==> src/rtl/bscan_byte_bridge_if.sv <==
// Byte stream from the JTAG bridge to the puzzle core.
// The bridge drives the head byte and valid flag; the core answers with ready.
interface bscan_byte_bridge_if;
    logic [7:0] m_data;
    logic       m_valid;
    logic       m_ready;

    modport master (
        output m_data,
        output m_valid,
        input  m_ready
    );

    modport slave (
        input  m_data,
        input  m_valid,
        output m_ready
    );
endinterface

==> src/rtl/bscan_byte_bridge.sv <==
// Fabric-side endpoint of the USER-instruction JTAG byte protocol: 8-bit DR scans feed a
// byte FIFO toward the core, and a RESULT_WIDTH-bit scan reads the core's answer on tdo.
module bscan_byte_bridge #(
    parameter int unsigned RESULT_WIDTH = 16,
    parameter int unsigned FIFO_DEPTH   = 4
) (
    input  logic                    tck,
    input  logic                    rst_n,
    input  logic                    tdi,
    output logic                    tdo,
    input  logic                    test_logic_reset,
    input  logic                    ir_is_user,
    input  logic                    capture_dr,
    input  logic                    shift_dr,
    input  logic                    update_dr,
    input  logic [RESULT_WIDTH-1:0] result_i,
    bscan_byte_bridge_if.master     m,
    output logic                    overflow,
    output logic [15:0]             rx_count
);

    localparam int unsigned PtrW = $clog2(FIFO_DEPTH);

    logic [RESULT_WIDTH-1:0] shift_q;
    logic [7:0]              rx_q;
    logic [7:0]              bit_cnt_q;

    logic [7:0]              mem_q [FIFO_DEPTH];
    logic [PtrW:0]           wr_ptr_q;
    logic [PtrW:0]           rd_ptr_q;
    logic                    overflow_q;
    logic [15:0]             rx_count_q;

    logic                    tap_active;
    logic                    update_sel;
    logic                    push;
    logic                    pop;
    logic                    empty;
    logic                    full;
    logic                    push_ok;

    // Capture beats shift beats update if the TAP decode ever asserts more than one.
    always_comb begin
        tap_active = ir_is_user && !test_logic_reset;
        update_sel = tap_active && update_dr && !capture_dr && !shift_dr;
        push       = update_sel && (bit_cnt_q == 8'd8);
        pop        = m.m_valid && m.m_ready;
        empty      = (wr_ptr_q == rd_ptr_q);
        full       = (wr_ptr_q[PtrW] != rd_ptr_q[PtrW]) &&
                     (wr_ptr_q[PtrW-1:0] == rd_ptr_q[PtrW-1:0]);
        // A pop in the same cycle frees the slot a full FIFO is about to reuse.
        push_ok    = push && (!full || pop);
    end

    always_ff @(posedge tck) begin
        if (!rst_n) begin
            shift_q   <= '0;
            rx_q      <= '0;
            bit_cnt_q <= '0;
        end else if (test_logic_reset) begin
            shift_q   <= '0;
            rx_q      <= '0;
            bit_cnt_q <= '0;
        end else if (ir_is_user) begin
            if (capture_dr) begin
                shift_q   <= result_i;
                bit_cnt_q <= '0;
            end else if (shift_dr) begin
                shift_q <= {tdi, shift_q[RESULT_WIDTH-1:1]};
                rx_q    <= {tdi, rx_q[7:1]};
                if (bit_cnt_q != 8'hFF) begin
                    bit_cnt_q <= bit_cnt_q + 8'd1;
                end
            end else if (update_dr) begin
                bit_cnt_q <= '0;
            end
        end
    end

    always_ff @(posedge tck) begin
        if (!rst_n) begin
            wr_ptr_q   <= '0;
            rd_ptr_q   <= '0;
            overflow_q <= 1'b0;
            rx_count_q <= '0;
        end else begin
            if (push_ok) begin
                wr_ptr_q   <= wr_ptr_q + 1'b1;
                rx_count_q <= rx_count_q + 16'd1;
            end
            if (pop) begin
                rd_ptr_q <= rd_ptr_q + 1'b1;
            end
            if (push && !push_ok) begin
                overflow_q <= 1'b1;
            end
        end
    end

    // Storage carries no reset; only the pointers define what is valid.
    always_ff @(posedge tck) begin
        if (rst_n && push_ok) begin
            mem_q[wr_ptr_q[PtrW-1:0]] <= rx_q;
        end
    end

    assign m.m_data  = mem_q[rd_ptr_q[PtrW-1:0]];
    assign m.m_valid = !empty;
    assign tdo       = shift_q[0];
    assign overflow  = overflow_q;
    assign rx_count  = rx_count_q;

endmodule

==> src/flat_wrapper.sv <==
// flat-port wrapper written by rule: the top's interface ports become plain ports
module bscan_byte_bridge_flat 
#(
    parameter int unsigned RESULT_WIDTH = 16,
    parameter int unsigned FIFO_DEPTH   = 4
)
  (tck, rst_n, tdi, tdo, test_logic_reset, ir_is_user, capture_dr, shift_dr, update_dr, result_i, overflow, rx_count, m_m_data, m_m_valid, m_m_ready);
  bscan_byte_bridge_if m_i ();
  input  logic tck;
  input  logic rst_n;
  input  logic tdi;
  output logic tdo;
  input  logic test_logic_reset;
  input  logic ir_is_user;
  input  logic capture_dr;
  input  logic shift_dr;
  input  logic update_dr;
  input  logic [RESULT_WIDTH-1:0] result_i;
  output logic overflow;
  output logic [15:0] rx_count;
  output wire logic [$bits(m_i.m_data)-1:0] m_m_data;
  output wire logic [$bits(m_i.m_valid)-1:0] m_m_valid;
  input wire logic [$bits(m_i.m_ready)-1:0] m_m_ready;
  assign m_m_data = m_i.m_data;
  assign m_m_valid = m_i.m_valid;
  assign m_i.m_ready = m_m_ready;
  bscan_byte_bridge #(.RESULT_WIDTH(RESULT_WIDTH), .FIFO_DEPTH(FIFO_DEPTH)) u_core (.tck(tck), .rst_n(rst_n), .tdi(tdi), .tdo(tdo), .test_logic_reset(test_logic_reset), .ir_is_user(ir_is_user), .capture_dr(capture_dr), .shift_dr(shift_dr), .update_dr(update_dr), .result_i(result_i), .m(m_i), .overflow(overflow), .rx_count(rx_count));
endmodule
==> config.mk <==
export PLATFORM = asap7
export DESIGN_NAME = bscan_byte_bridge_flat
export DESIGN_NICKNAME = d
export VERILOG_FILES = /design/src/rtl/bscan_byte_bridge_if.sv /design/src/rtl/bscan_byte_bridge.sv /design/src/flat_wrapper.sv
export SDC_FILE = /design/constraint.sdc
export NUM_CORES = 1
export LEC_CHECK = 0
export BUFFER_PORTS_ARGS = -buffer_cell BUFx2_ASAP7_75t_R
export CAP_MARGIN = 20
export CORE_UTILIZATION = 50
export CORNER = BC
export CTS_BUF_LIST = BUFx4_ASAP7_75t_R BUFx8_ASAP7_75t_R
export CTS_CLUSTER_DIAMETER = 15
export CTS_CLUSTER_SIZE = 25
export DETAILED_ROUTE_END_ITERATION = 12
export PLACE_DENSITY = 0.71
export SLEW_MARGIN = 10
export SYNTH_ARGS = -nofsm -noshare
export SYNTH_HDL_FRONTEND = slang
export SYNTH_SLANG_ARGS = --single-unit
==> constraint.sdc <==
# times in ps, capacitances in fF
create_clock -name tck -period 444 [get_ports tck]
set_input_delay 22.2 -clock tck [delete_from_list [all_inputs] [get_ports tck]]
set_output_delay 22.2 -clock tck [all_outputs]
set_load 5 [all_outputs]
=== After elaboration in Yosys (flattened, before gate mapping) ===
Memory sizes are Yosys's and may differ from the RTL's. A register that Yosys moved wholly into a read port is not among the register bits.
Index checks and enable logic that the tools add are counted.

* Register bits after elaboration: 55
* Bits of input ports: 25
* Bits in latches: 0
* Memory bits (writable): 32
* Bits in read-only memories: 0
* Memories kept: 1

{| class="wikitable"
|+ Memory list
! memory !! words !! width !! rd ports !! clocked after Yosys merged registers in !! wr ports !! RTL line !! source
|-
| u_core.mem_q || 4 || 8 || 1 || 1 || 1 || bscan_byte_bridge.sv:28 || <nowiki>logic [7:0] mem_q [FIFO_DEPTH];</nowiki>
|}

* $mul: 0
* Add/sub/neg operators: 4
* Reduce and logical (&&, ||, !) cells: 23
* Shifts and indexed selects: 0
* Eq/ne operators: 6
* Bitwise operators: 2
* $lt $le $gt $ge: 0
* Muxes and demuxes: 10
* Div/mod/pow operators: 0

{| class="wikitable"
|+ Operators with widths
! kind !! count
|-
| two-way mux 16 bit || 2
|-
| two-way mux 8 bit || 4
|-
| adder 16 x 1 -> 16 bit, second input constant || 1
|-
| logical AND 1 bit || 10
|-
| adder 8 x 1 -> 8 bit, second input constant || 1
|-
| == test 8 x 4 -> 1 bit, second input constant || 1
|-
| != test 8 bit, second input constant || 1
|-
| adder 3 x 1 -> 3 bit, second input constant || 2
|-
| zero test 1 bit || 6
|-
| AND reduction 3 bit || 2
|-
| two-way mux 2 bit || 2
|-
| == test 3 bit || 1
|-
| != test 3 x 2 -> 1 bit, second input constant || 1
|-
| nonzero test 3 bit || 1
|-
| == test 2 bit || 1
|-
| two-way mux 1 bit || 2
|-
| inverter 1 bit || 2
|-
| AND reduction 2 bit || 1
|-
| nonzero test 2 bit || 1
|-
| OR reduction 2 bit || 1
|-
| logical OR 1 bit || 1
|-
| != test 1 bit || 1
|}

=== Longest topological paths before layout ===
Gate-level depths: netlist (run 1).

* Depth in word-level cells: 10
* Depth in mapped cells: 8
* Gate-level depth less buffers: 5

=== Worst setup path before layout (run 1) ===
No wires, ideal clock.

* Path type: register to register
* Start point: register u_core.rx_count_q[3], in the netlist u_core.rx_count[3]
* End point: register u_core.rx_count_q[15], in the netlist u_core.rx_count[15]
* Data required time: 436.9 ps
* Path slack: 228.7 ps
* Period minus slack after synthesis: 215.3 ps
* Data arrival time: 208.2 ps
* Cell stages (with the launch flop): 6
* Path buffers: 0
* Cell sequence: DFFHQNx1 OR5x1 OR5x1 OR5x1 OA211x2 AO21x2

* Word-level cells in the longest chain between the ends: 1

{| class="wikitable"
|+ Ends and longest elaborated chain
! what !! RTL line !! source
|-
| start, declared || bscan_byte_bridge.sv:32 || <nowiki>logic [15:0] rx_count_q;</nowiki>
|-
| start signal, assigned || bscan_byte_bridge.sv:89 || <nowiki>rx_count_q <= rx_count_q + 16'd1;</nowiki>
|-
| adder 16 x 1 -> 16 bit || bscan_byte_bridge.sv:89 ||
|}

Every way passes these cells.
A chain may end at the register's enable or synchronous reset.

==> results of run 1 <==
==> metrics by stage <==
stage | power [mW] | util, % | cells | instance area, um2
finish | 0.531 | 55.7 | 629 | 69.6
global route | 0.545 | 55.7 | 629 | 69.6
CTS | 0.534 | 55.7 | 628 | 69.5
detailed placement | 0.354 | 54.2 | 612 | 67.8
global placement | 0.353 | 54.2 | 612 | 67.8
floorplan | 0.347 | - | 514 | 64.3
==> metal layers <==
layer | share of wire, % | routed length [um] | vias up | global-route usage [%]
M6 | 0 | 0 | 0 | 0
M5 | 2.4 | 25 | 0 | 1.79
M1 | - | - | 1784 | -
M3 | 46 | 474 | 185 | 14.2
M2 | 43 | 441 | 2261 | 17.4
M7 | 0 | 0 | - | 0
M4 | 8.4 | 86 | 35 | 3.36
==> power groups by stage <==
| stage | Clock (mW) | Combinational, mW | Sequential [mW] |
|---|---|---|---|
| final | 0.189 | 0.0356 | 0.306 |
| after global routing | 0.201 | 0.0375 | 0.306 |
| after CTS | 0.192 | 0.0356 | 0.306 |
| after detailed placement | 0 | 0.0355 | 0.318 |
| after global placement | 0 | 0.0351 | 0.318 |
| after floorplan | 0 | 0.0292 | 0.318 |
==> worst min-delay path, delay by kind of cell <==
family	cells	cell delay, ps
buf+inv	1	10
compound gates	2	33
==> Yosys cell counts, drive strengths merged <==
| cell type | number |
|---|---|
| NOR3 | 2 |
| OR4 | 10 |
| OR2 | 5 |
| AOI21 | 8 |
| AOI221 | 1 |
| XNOR2 | 10 |
| NAND2 | 70 |
| OR3 | 10 |
| BUF | 35 |
| OA211 | 35 |
| AO21 | 42 |
| DFFHQN | 89 |
| NOR2 | 31 |
| XOR2 | 3 |
| OA21 | 43 |
| AO31 | 1 |
| NAND3 | 3 |
| AND2 | 11 |
| AND4 | 12 |
| OAI21 | 4 |
| AND3 | 16 |
| INV | 62 |
| AND5 | 2 |
| OR5 | 9 |
==> state kept, by name (all words and copies together), names as in the netlist, named ones only <==
signal            cells
u_core.rx_q           8
u_core.wr_ptr_q       3
u_core.mem_q         32
u_core.shift_q       16
u_core.rx_count      16
u_core.overflow       1
u_core.bit_cnt_q      8
u_core.rd_ptr_q       3
==> kinds of logic (layout without fill, tap and decap cells) <==
family                    Yosys count  after routing  share of synthesized area [%]
DFF                                89             89                           40.4
xor gates and xnor gates           13             13                           3.24
AOI/OAI and AO/OA                 134            134                           21.8
and+or+nand+nor                   181            181                           26.3
buffers and inverters              97            130                           8.30
==> cell type report <==
type                    instances  area (um2)
clock inverters                 2       0.131
fillers                       675        55.3
well taps                      82        2.39
inverters                      62        2.71
repair buffers                 52        3.79
flip-flops and latches         89        26.0
clock buffers                  14        1.65
multi-input cells             328        33.0
==> what timing repair did <==
action                                 in CTS  in global routing
gates resized for setup                     0                  0
endpoints found under the hold margin       0                  2
hold buffers                                0                  1
==> worst min-delay path by stage <==
stage	from	to	slack [ps]	cells past startpoint
after floorplan	m_m_ready	flip-flop	35	2
after global placement	u_core.rx_count[9]	u_core.rx_count[9]	38	1
after detailed placement	u_core.rx_count[9]	u_core.rx_count[9]	38	1
after CTS	m_m_ready	flip-flop	0.9	3
after global routing	result_i[1]	u_core.shift_q[1]	0.9	3
final	result_i[11]	u_core.shift_q[11]	5	3
==> qor.yml, run 1 <==
place:
  dpl_worst_slack_ps: 193
  io_buffer_count: 51
  detailed_place_hpwl_um: 724
  gp_congestion: 0.518
sta:
  fmax_mhz: 3590
  relSlewSlack_pct: 38.1
  tns_ps: 0
  maxSlewViolCount: 0
  finalClockSkew_ps: 2.99
  hold_viol_final: 0
  finalCritPeriodShare_pct: 62.8
  worst_pin_slew_ps: 198
  worst_slack_ps: 165
  setup_violations: 0
  rsz0062_at_grt: "no"
  period_needed_ps: 279
  holdWs_ps: 4.57
die:
  io-pin-count: 52
  fp.dieW_um: 13.3
  initial_core_util_pct: 51.5
  die_h_um: 13.3
  die_area_um2: 178
  core_um2: 125
  rows: 41
synthesis:
  ys_seq_area_share_pct: 40.4
  syn_area_um2: 64.3
  synth_largest_area_cell: "DFFHQNx1"
  syn-num-nets: 539
  synth.top_cell.area_share_pct: 40.4
  ys_ff_latch: 89
  avgSynthCellArea_um2: 0.125
  yosys_warnings: 1
  synth_cell_types: 28
  synth_area_leaders: "DFFHQNx1, NAND2x1, OA21x2"
  synthCells: 514
grt:
  overflow: 0
  grt_pass1_wl_um: 1770
  grt_use_total_pct: 7.48
  grt_max_degree: 39
  grt_pass1_vias: 4099
cts:
  htreeDepth: 3
  clock_sinks: 89
  clk_path_buf_depth: 2
  postCtsSetupBuffers: 0
  cts_tree: "done"
  root_buffer: "BUFx4"
  cts_buffers: 9
  clk_latency_ps: 48
  cts.clk_slew.worst_paths_ps: 19
power_and_ir_drop:
  swShare_pct: 22.6
  ir_worst_vdd_v: 0.00490
  combPwrFrac_pct: 6.7
  clkPwrFrac_pct: 35.6
  powerDensity_nw_per_um2: 7630
  p_leak_nw: 45.7
  p_sw_mw: 0.120
  power.internal_mw: 0.411
  power_frac_seq_pct: 57.7
drt:
  first_pass_iters: 2
  drt_iter0_drc: 92
  drt_wl_total_um: 1030
  num_vias: 4265
  vias_per_cell: 6.78
  wl_per_cell_um: 1.63
  ant_nets: 0
  drc_errors: 0
final_layout:
  syn2layout_area_growth_pct: 8.30
  design.final.nets: 567
  num_antenna_cells: 0
  layout_common_cells: "DFFHQNx1, NAND2x1, INVx1"
  drive_above_1_share_pct: 32.9
  final_common_cell: "DFFHQNx1"
critical_path:
  crit_end: "m_m_data[6]"
  cp_max_fo: 32
  cp.arrival_ps: 256
  cp_slowest_stage_delay_ps: 108
  cp.required_ps: 422
  end_kind: "output port"
  rr_endpoint: "u_core.mem_q[1][6]"
  ff2ff_setup_slack_ps: 208
  crit_family: "flip-flops"
  rr_startpoint: "u_core.wr_ptr_q[1]"
  cp_slowest_cell: "DFFHQNx1"
  start_kind: "flip-flop"
  path_cells: "OA211x2 > AO21x1 > BUFx2"
  crit_buf_inv: 1
  crit_type: "flip-flop to output port"
  reg2regPathDepth: 5
  cp.depth: 3
outcome:
  status: "finished, final reports clean"
flow_run:
  maxCapViolations: 0
min_path:
  hold_path.class: "primary input to flip-flop"
Power figures use the tool's default switching activity.
==> run 2: changes to the inputs <==
--- a/config.mk
+++ b/config.mk
@@ -13,7 +13,7 @@
 export CTS_CLUSTER_DIAMETER = 15
 export CTS_CLUSTER_SIZE = 25
 export DETAILED_ROUTE_END_ITERATION = 12
-export PLACE_DENSITY = 0.71
+export PLACE_DENSITY = 0.74
 export SLEW_MARGIN = 10
 export SYNTH_ARGS = -nofsm -noshare
 export SYNTH_HDL_FRONTEND = slang
==> constraint.sdc (replaced) <==
# times in ps, capacitances in fF
create_clock -name tck -period 225 [get_ports tck]
set_input_delay 11.25 -clock tck [delete_from_list [all_inputs] [get_ports tck]]
set_output_delay 11.25 -clock tck [all_outputs]
set_load 5 [all_outputs]
==> run 2 against run 1 <==
  * Non-clock buffer count grew 43
  * Sequential share of layout area decreased by 1.7 points
  * Critical endpoint is now u_core.rx_count[15]
  * Worst hold slack got worse by 1.6 ps
  * Wire length is 7.1% higher
  * Cell count increased by 6.8%
  * Flip-flop and latch count stayed put
  * Final area is 4.7% higher
  * Core utilization grew 2.6 points
  * Clock skew about the same
==> qor.yml, run 2 (synthesis results as in run 1) <==
sta:
  rsz0062_at_grt: "no"
  setup_violations: 0  # unchanged
  finalClockSkew_ps: 3.02  # +0.0229 ps
  maxSlewViolCount: 0  # unchanged
  relSlewSlack_pct: 74.8  # +37 points
  worst_pin_slew_ps: 80.6  # -117 ps
  holdWs_ps: 2.93  # -1.64 ps
  tns_ps: 0  # unchanged
  hold_viol_final: 0  # unchanged
  fmax_mhz: 4570
  period_needed_ps: 219
  finalCritPeriodShare_pct: 97.2
place:
  detailed_place_hpwl_um: 774  # +6.8%
  dp_cells: 634  # +3.6%
  gp_congestion: 0.517  # about the same
  io_buffer_count: 51  # unchanged
die:
  die_area_um2: 178  # unchanged
  io-pin-count: 52  # unchanged
  fp.dieW_um: 13.3  # unchanged
  die_h_um: 13.3  # unchanged
  initial_core_util_pct: 51.5  # unchanged
  rows: 41  # unchanged
  core_um2: 125  # unchanged
final_layout:
  final_common_cell: "DFFHQNx1"
  design.final.nets: 610  # +7.6%
  fin_cells: 672  # +6.8%
  utilization_pct: 58.4  # +2.6 points
  syn2layout_area_growth_pct: 13.4
  drive_above_1_share_pct: 37.8  # +4.9 points
  largest_reg_flops: 32  # unchanged
  fillers: 652  # -3.4%
  layout_common_cells: "DFFHQNx1, BUFx2, NAND2x1"
  num_antenna_cells: 0  # unchanged
power_and_ir_drop:
  finalPower_mw: 1.03  # +93%
  p_leak_nw: 49.6  # +8.5%
  powerDensity_nw_per_um2: 14100  # +84%
  ir_worst_vdd_v: 0.00711  # +45%
critical_path:
  cp_common_cell: "OR5x1"
  cp_slowest_cell: "OR5x1"
  end_kind: "flip-flop"
  path_cells: "OR5x1 > OR5x1 > OR5x1 > OA211x2 > AO21x2"
  cp_slowest_stage_delay_ps: 45  # -63 ps
  start_kind: "flip-flop"
  cp.arrival_ps: 265  # +9 ps
  cp_max_fo: 5  # -84%
  crit_type: "flip-flop to flip-flop"
  cp.required_ps: 271  # -150 ps
grt:
  overflow: 0  # unchanged
  grt_pass1_wl_um: 1860  # +4.9%
  grt_use_total_pct: 7.78  # +0.30 points
  grt_max_degree: 34  # -13%
  grt_pass1_vias: 4238  # +3.4%
min_path:
  hold_path.class: "primary input to flip-flop"
cts:
  htreeDepth: 3  # unchanged
  cts.clk_slew.worst_paths_ps: 19  # about the same
  cts_tree: "done"
  root_buffer: "BUFx4"
  clk_path_buf_depth: 2  # unchanged
  postCtsSetupBuffers: 0  # unchanged
  clock_sinks: 89  # unchanged
  clk_latency_ps: 48  # about the same
  cts_buffers: 9  # unchanged
drt:
  vias_per_cell: 6.68  # -1.4%
  drc_errors: 0  # unchanged
  first_pass_iters: 3  # +1
  drt_iter0_drc: 175  # +90%
  wl_per_cell_um: 1.64  # +0.25%
  ant_nets: 0  # unchanged
  drt_wl_total_um: 1100  # +7.1%
  num_vias: 4492  # +5.3%
outcome:
  status: "finished, final reports clean"
flow_run:
  maxCapViolations: 0  # unchanged
-- run 2: what timing repair did --
action / in CTS / in global routing
gates resized for setup: 0 / 0
hold buffers: 22 / 0
endpoints found under the hold margin: 26 / 0
-- run 2: per-layer routing --
metal  track usage, %  vias to the layer above  wire, um
M6                  0                        0         0
M3               15.3                      177       525
M2               18.0                     2408       472
M4               2.37                       37        74
M5               2.53                        0        28
M1                  -                     1870         -
M7                  0                        -         0
-- run 2: worst paths after layout --
path	slack (ps)	end	startpoint	depth (start not counted)
min	3	flip-flop	m_m_ready	4
min reg2reg	39	u_core.rx_count[9]	u_core.rx_count[9]	1
max reg2reg	6	u_core.rx_count[15]	u_core.rx_count[7]	5
max	6	u_core.rx_count[15]	u_core.rx_count[7]	5
-- run 2: layout make-up --
| type | count | area [um2] | share of cell area, % |
|---|---|---|---|
| well taps | 82 | 2.39 | 3.28 |
| inverters | 62 | 2.71 | 3.72 |
| clock inverters | 5 | 0.365 | 0.500 |
| clock buffers | 11 | 1.20 | 1.64 |
| repair buffers | 95 | 7.30 | 10.0 |
| flip-flops and latches | 89 | 26.0 | 35.6 |
| multi-input cells | 328 | 33.0 | 45.3 |
-- run 2: worst max-delay path: cells and delay by family, from the launching register on --
kind / cells / cell delay [ps]
AO/OA/AOI/OAI: 2 / 45
AND/OR/NAND/NOR: 3 / 128
flip-flops: 1 / 43
-- run 2: report_power, final --
| part | total, mW | internal, mW | switching [mW] |
|---|---|---|---|
| Combinational | 0.0802 | 0.0383 | 0.0419 |
| Clock | 0.341 | 0.137 | 0.204 |
| Sequential | 0.604 | 0.599 | 0.00468 |
-- run 2: stage by stage --
step                cell area [um2]  setup slack, ps
floorplan                      64.3             9.74
global placement               69.8             12.9
detailed placement             69.8             6.89
CTS                            72.9             8.31
global route                   72.9             1.59
finish                         72.9             6.38
==> run 3: changes to the inputs <==
--- a/config.mk
+++ b/config.mk
@@ -7,13 +7,12 @@
 export LEC_CHECK = 0
 export BUFFER_PORTS_ARGS = -buffer_cell BUFx2_ASAP7_75t_R
 export CAP_MARGIN = 20
-export CORE_UTILIZATION = 50
+export CORE_UTILIZATION = 55
 export CORNER = BC
 export CTS_BUF_LIST = BUFx4_ASAP7_75t_R BUFx8_ASAP7_75t_R
-export CTS_CLUSTER_DIAMETER = 15
 export CTS_CLUSTER_SIZE = 25
 export DETAILED_ROUTE_END_ITERATION = 12
-export PLACE_DENSITY = 0.74
+export PLACE_DENSITY = 0.8
 export SLEW_MARGIN = 10
 export SYNTH_ARGS = -nofsm -noshare
 export SYNTH_HDL_FRONTEND = slang
==> run 3 against run 2 <==
  * Fmax rose by 0.58%
  * Highest routed layer unchanged
  * Setup slack improved by 1.3 ps
  * Wire length fell by 0.54%
  * Critical path depth did not move
  * Via count rose by 0.56%
  * Combinational power fell by 1%
  * Worst hold slack improved by 0.61 ps
  * Core utilization rose by 5.9 points
  * Clock power rose by 4%
  * Global-route usage rose by 0.47 points
==> qor.yml, run 3 (synthesis results as in run 1) <==
final_layout:
  layout_common_cells: "DFFHQNx1, BUFx2, NAND2x1"
  num_antenna_cells: 0  # unchanged
  largest_reg_flops: 32  # unchanged
  syn2layout_area_growth_pct: 13.2
  multi_input_area_um2: 33.0  # unchanged
  fillers: 588  # -9.8%
  final_common_cell: "DFFHQNx1"
  drive_above_1_share_pct: 37.7  # -0.11 points
  seqCellArea_um2: 26.0  # unchanged
  design.final.nets: 609  # -0.16%
  utilization_pct: 64.3  # +5.9 points
power_and_ir_drop:
  clkPwrFrac_pct: 34.3  # +1.0 points
  swShare_pct: 24.5  # +0.094 points
  ir_worst_vdd_v: 0.00700  # -1.6%
  p_sw_mw: 0.255  # +1.7%
  power.internal_mw: 0.784  # +1.2%
  powerDensity_nw_per_um2: 14300  # +1.6%
  power_frac_seq_pct: 58.1  # -0.8 points
  p_leak_nw: 49.5  # -0.25%
  combPwrFrac_pct: 7.6  # -0.2 points
drt:
  drt_iter0_drc: 117  # -33%
  dr_wl_m3_um: 533  # +1.5%
  wl_m2_um: 447  # -5.3%
  wl_m4_um: 89  # +20%
  drc_errors: 0  # unchanged
  vias_per_cell: 6.77  # +1.3%
  num_vias: 4517  # +0.56%
  wl_per_cell_um: 1.64  # +0.20%
  drt_wl_total_um: 1100  # -0.54%
  ant_nets: 0  # unchanged
  first_pass_iters: 4  # +1
sta:
  period_needed_ps: 217  # -1.27 ps
  rsz0062_at_grt: "no"
  finalClockSkew_ps: 3.00  # -0.0172 ps
  fmax_mhz: 4600  # +0.58%
  hold_viol_final: 0  # unchanged
  worst_pin_slew_ps: 81.7  # +1.06 ps
  holdWs_ps: 3.54  # +0.608 ps
  tns_ps: 0  # unchanged
  relSlewSlack_pct: 74.5  # -0.33 points
  maxSlewViolCount: 0  # unchanged
  setup_violations: 0  # unchanged
  finalCritPeriodShare_pct: 96.6  # -0.56 points
cts:
  cts_buffers: 9  # unchanged
  clk_latency_ps: 48  # about the same
  cts_tree: "done"
  clk_path_buf_depth: 2  # unchanged
  cts.clk_slew.worst_paths_ps: 19  # about the same
  clock_sinks: 89  # unchanged
  htreeDepth: 3  # unchanged
  root_buffer: "BUFx4"
place:
  gp_congestion: 0.529  # +2.3%
  io_buffer_count: 51  # unchanged
  detailed_place_hpwl_um: 765  # -1.1%
critical_path:
  start_kind: "flip-flop"
  cp.arrival_ps: 264  # about the same
  end_kind: "flip-flop"
  cp_max_fo: 5  # unchanged
  cp.required_ps: 272  # about the same
  crit_type: "flip-flop to flip-flop"
grt:
  grt_use_total_pct: 8.25  # +0.47 points
  grt_pass1_vias: 4222  # -0.38%
  overflow: 0  # unchanged
  grt_pass1_wl_um: 1810  # -2.5%
  grt_max_degree: 37  # +8.8%
die:
  rows: 39  # -4.9%
  core_um2: 113  # -9.4%
  io-pin-count: 52  # unchanged
  fp.dieW_um: 12.8  # -4.0%
  initial_core_util_pct: 56.8  # +5.4 points
  die_area_um2: 164  # -7.7%
  die_h_um: 12.8  # -4.0%
flow_run:
  maxCapViolations: 0  # unchanged
outcome:
  status: "finished, final reports clean"
min_path:
  hold_path.class: "primary input to flip-flop"
==> run 3: changes by cell type in the layout (fill, tap and decap cells not counted), sizes merged <==
cell / delta
INV: -1
==> run 3: power groups by stage <==
stage,registers (mW),clock network [mW],logic [mW]
finish,0.604,0.356,0.0794
CTS,0.604,0.360,0.0791
global placement,0.628,0,0.0702
floorplan,0.627,0,0.0576
detailed placement,0.628,0,0.0709
global route,0.603,0.379,0.0831
==> run 3: worst paths after layout <==
check,from,end,slack [ps],cells past startpoint
setup / recovery,u_core.rx_count[7],u_core.rx_count[15],8,5
hold / removal,m_m_ready,flip-flop,4,4
setup reg to reg,u_core.rx_count[7],u_core.rx_count[15],8,5
hold reg to reg,u_core.rx_count[14],u_core.rx_count[14],39,1
==> run 3: area by class of cell <==
cell class                      count  area share (%)
Clock buffer                       12            1.78
Tap cell                           78            3.13
Clock inverter                      4           0.461
Inverter                           62            3.73
Timing Repair Buffer               94            9.86
Sequential cell                    89            35.7
Multi-Input combinational cell    328            45.4
==> run 3: through the flow <==
| step | instance area, um2 | worst slack [ps] | std cells | power, mW |
|---|---|---|---|---|
| 2_1_floorplan | 64.3 | 9.74 | 514 | 0.685 |
| 3_3_place_gp | 69.6 | 13.4 | 630 | 0.698 |
| 3_5_place_dp | 69.6 | 9.25 | 630 | 0.699 |
| 4_1_cts | 72.7 | 9.62 | 667 | 1.04 |
| 5_1_grt | 72.7 | 2.20 | 667 | 1.07 |
| 6_report | 72.7 | 7.65 | 667 | 1.04 |
==> run 3: layer usage <==
| metal | part of all wire, % | vias up | GRT usage, % |
|---|---|---|---|
| M1 | - | 1868 | - |
| M2 | 41 | 2414 | 18.9 |
| M3 | 49 | 199 | 16.1 |
| M4 | 8.1 | 36 | 3.06 |
| M5 | 2.3 | 0 | 2.26 |
| M6 | 0 | 0 | 0 |
| M7 | 0 | - | 0 |
==> run 3: worst max-delay path: stages (launching register included) <==
cell and delay [ps]:
DFFHQNx1 44, OR5x1 38, OR5x1 45, OR5x1 44, OA211x2 26, AO21x2 18
==> run 3: timing repair <==
| action | in CTS | in global routing |
|---|---|---|
| hold buffers | 21 | 0 |
| gates resized for setup | 0 | 0 |
| endpoints found under the hold margin | 23 | 0 |
| endpoints found under the setup margin | 0 | 0 |
| setup buffers | 0 | 0 |
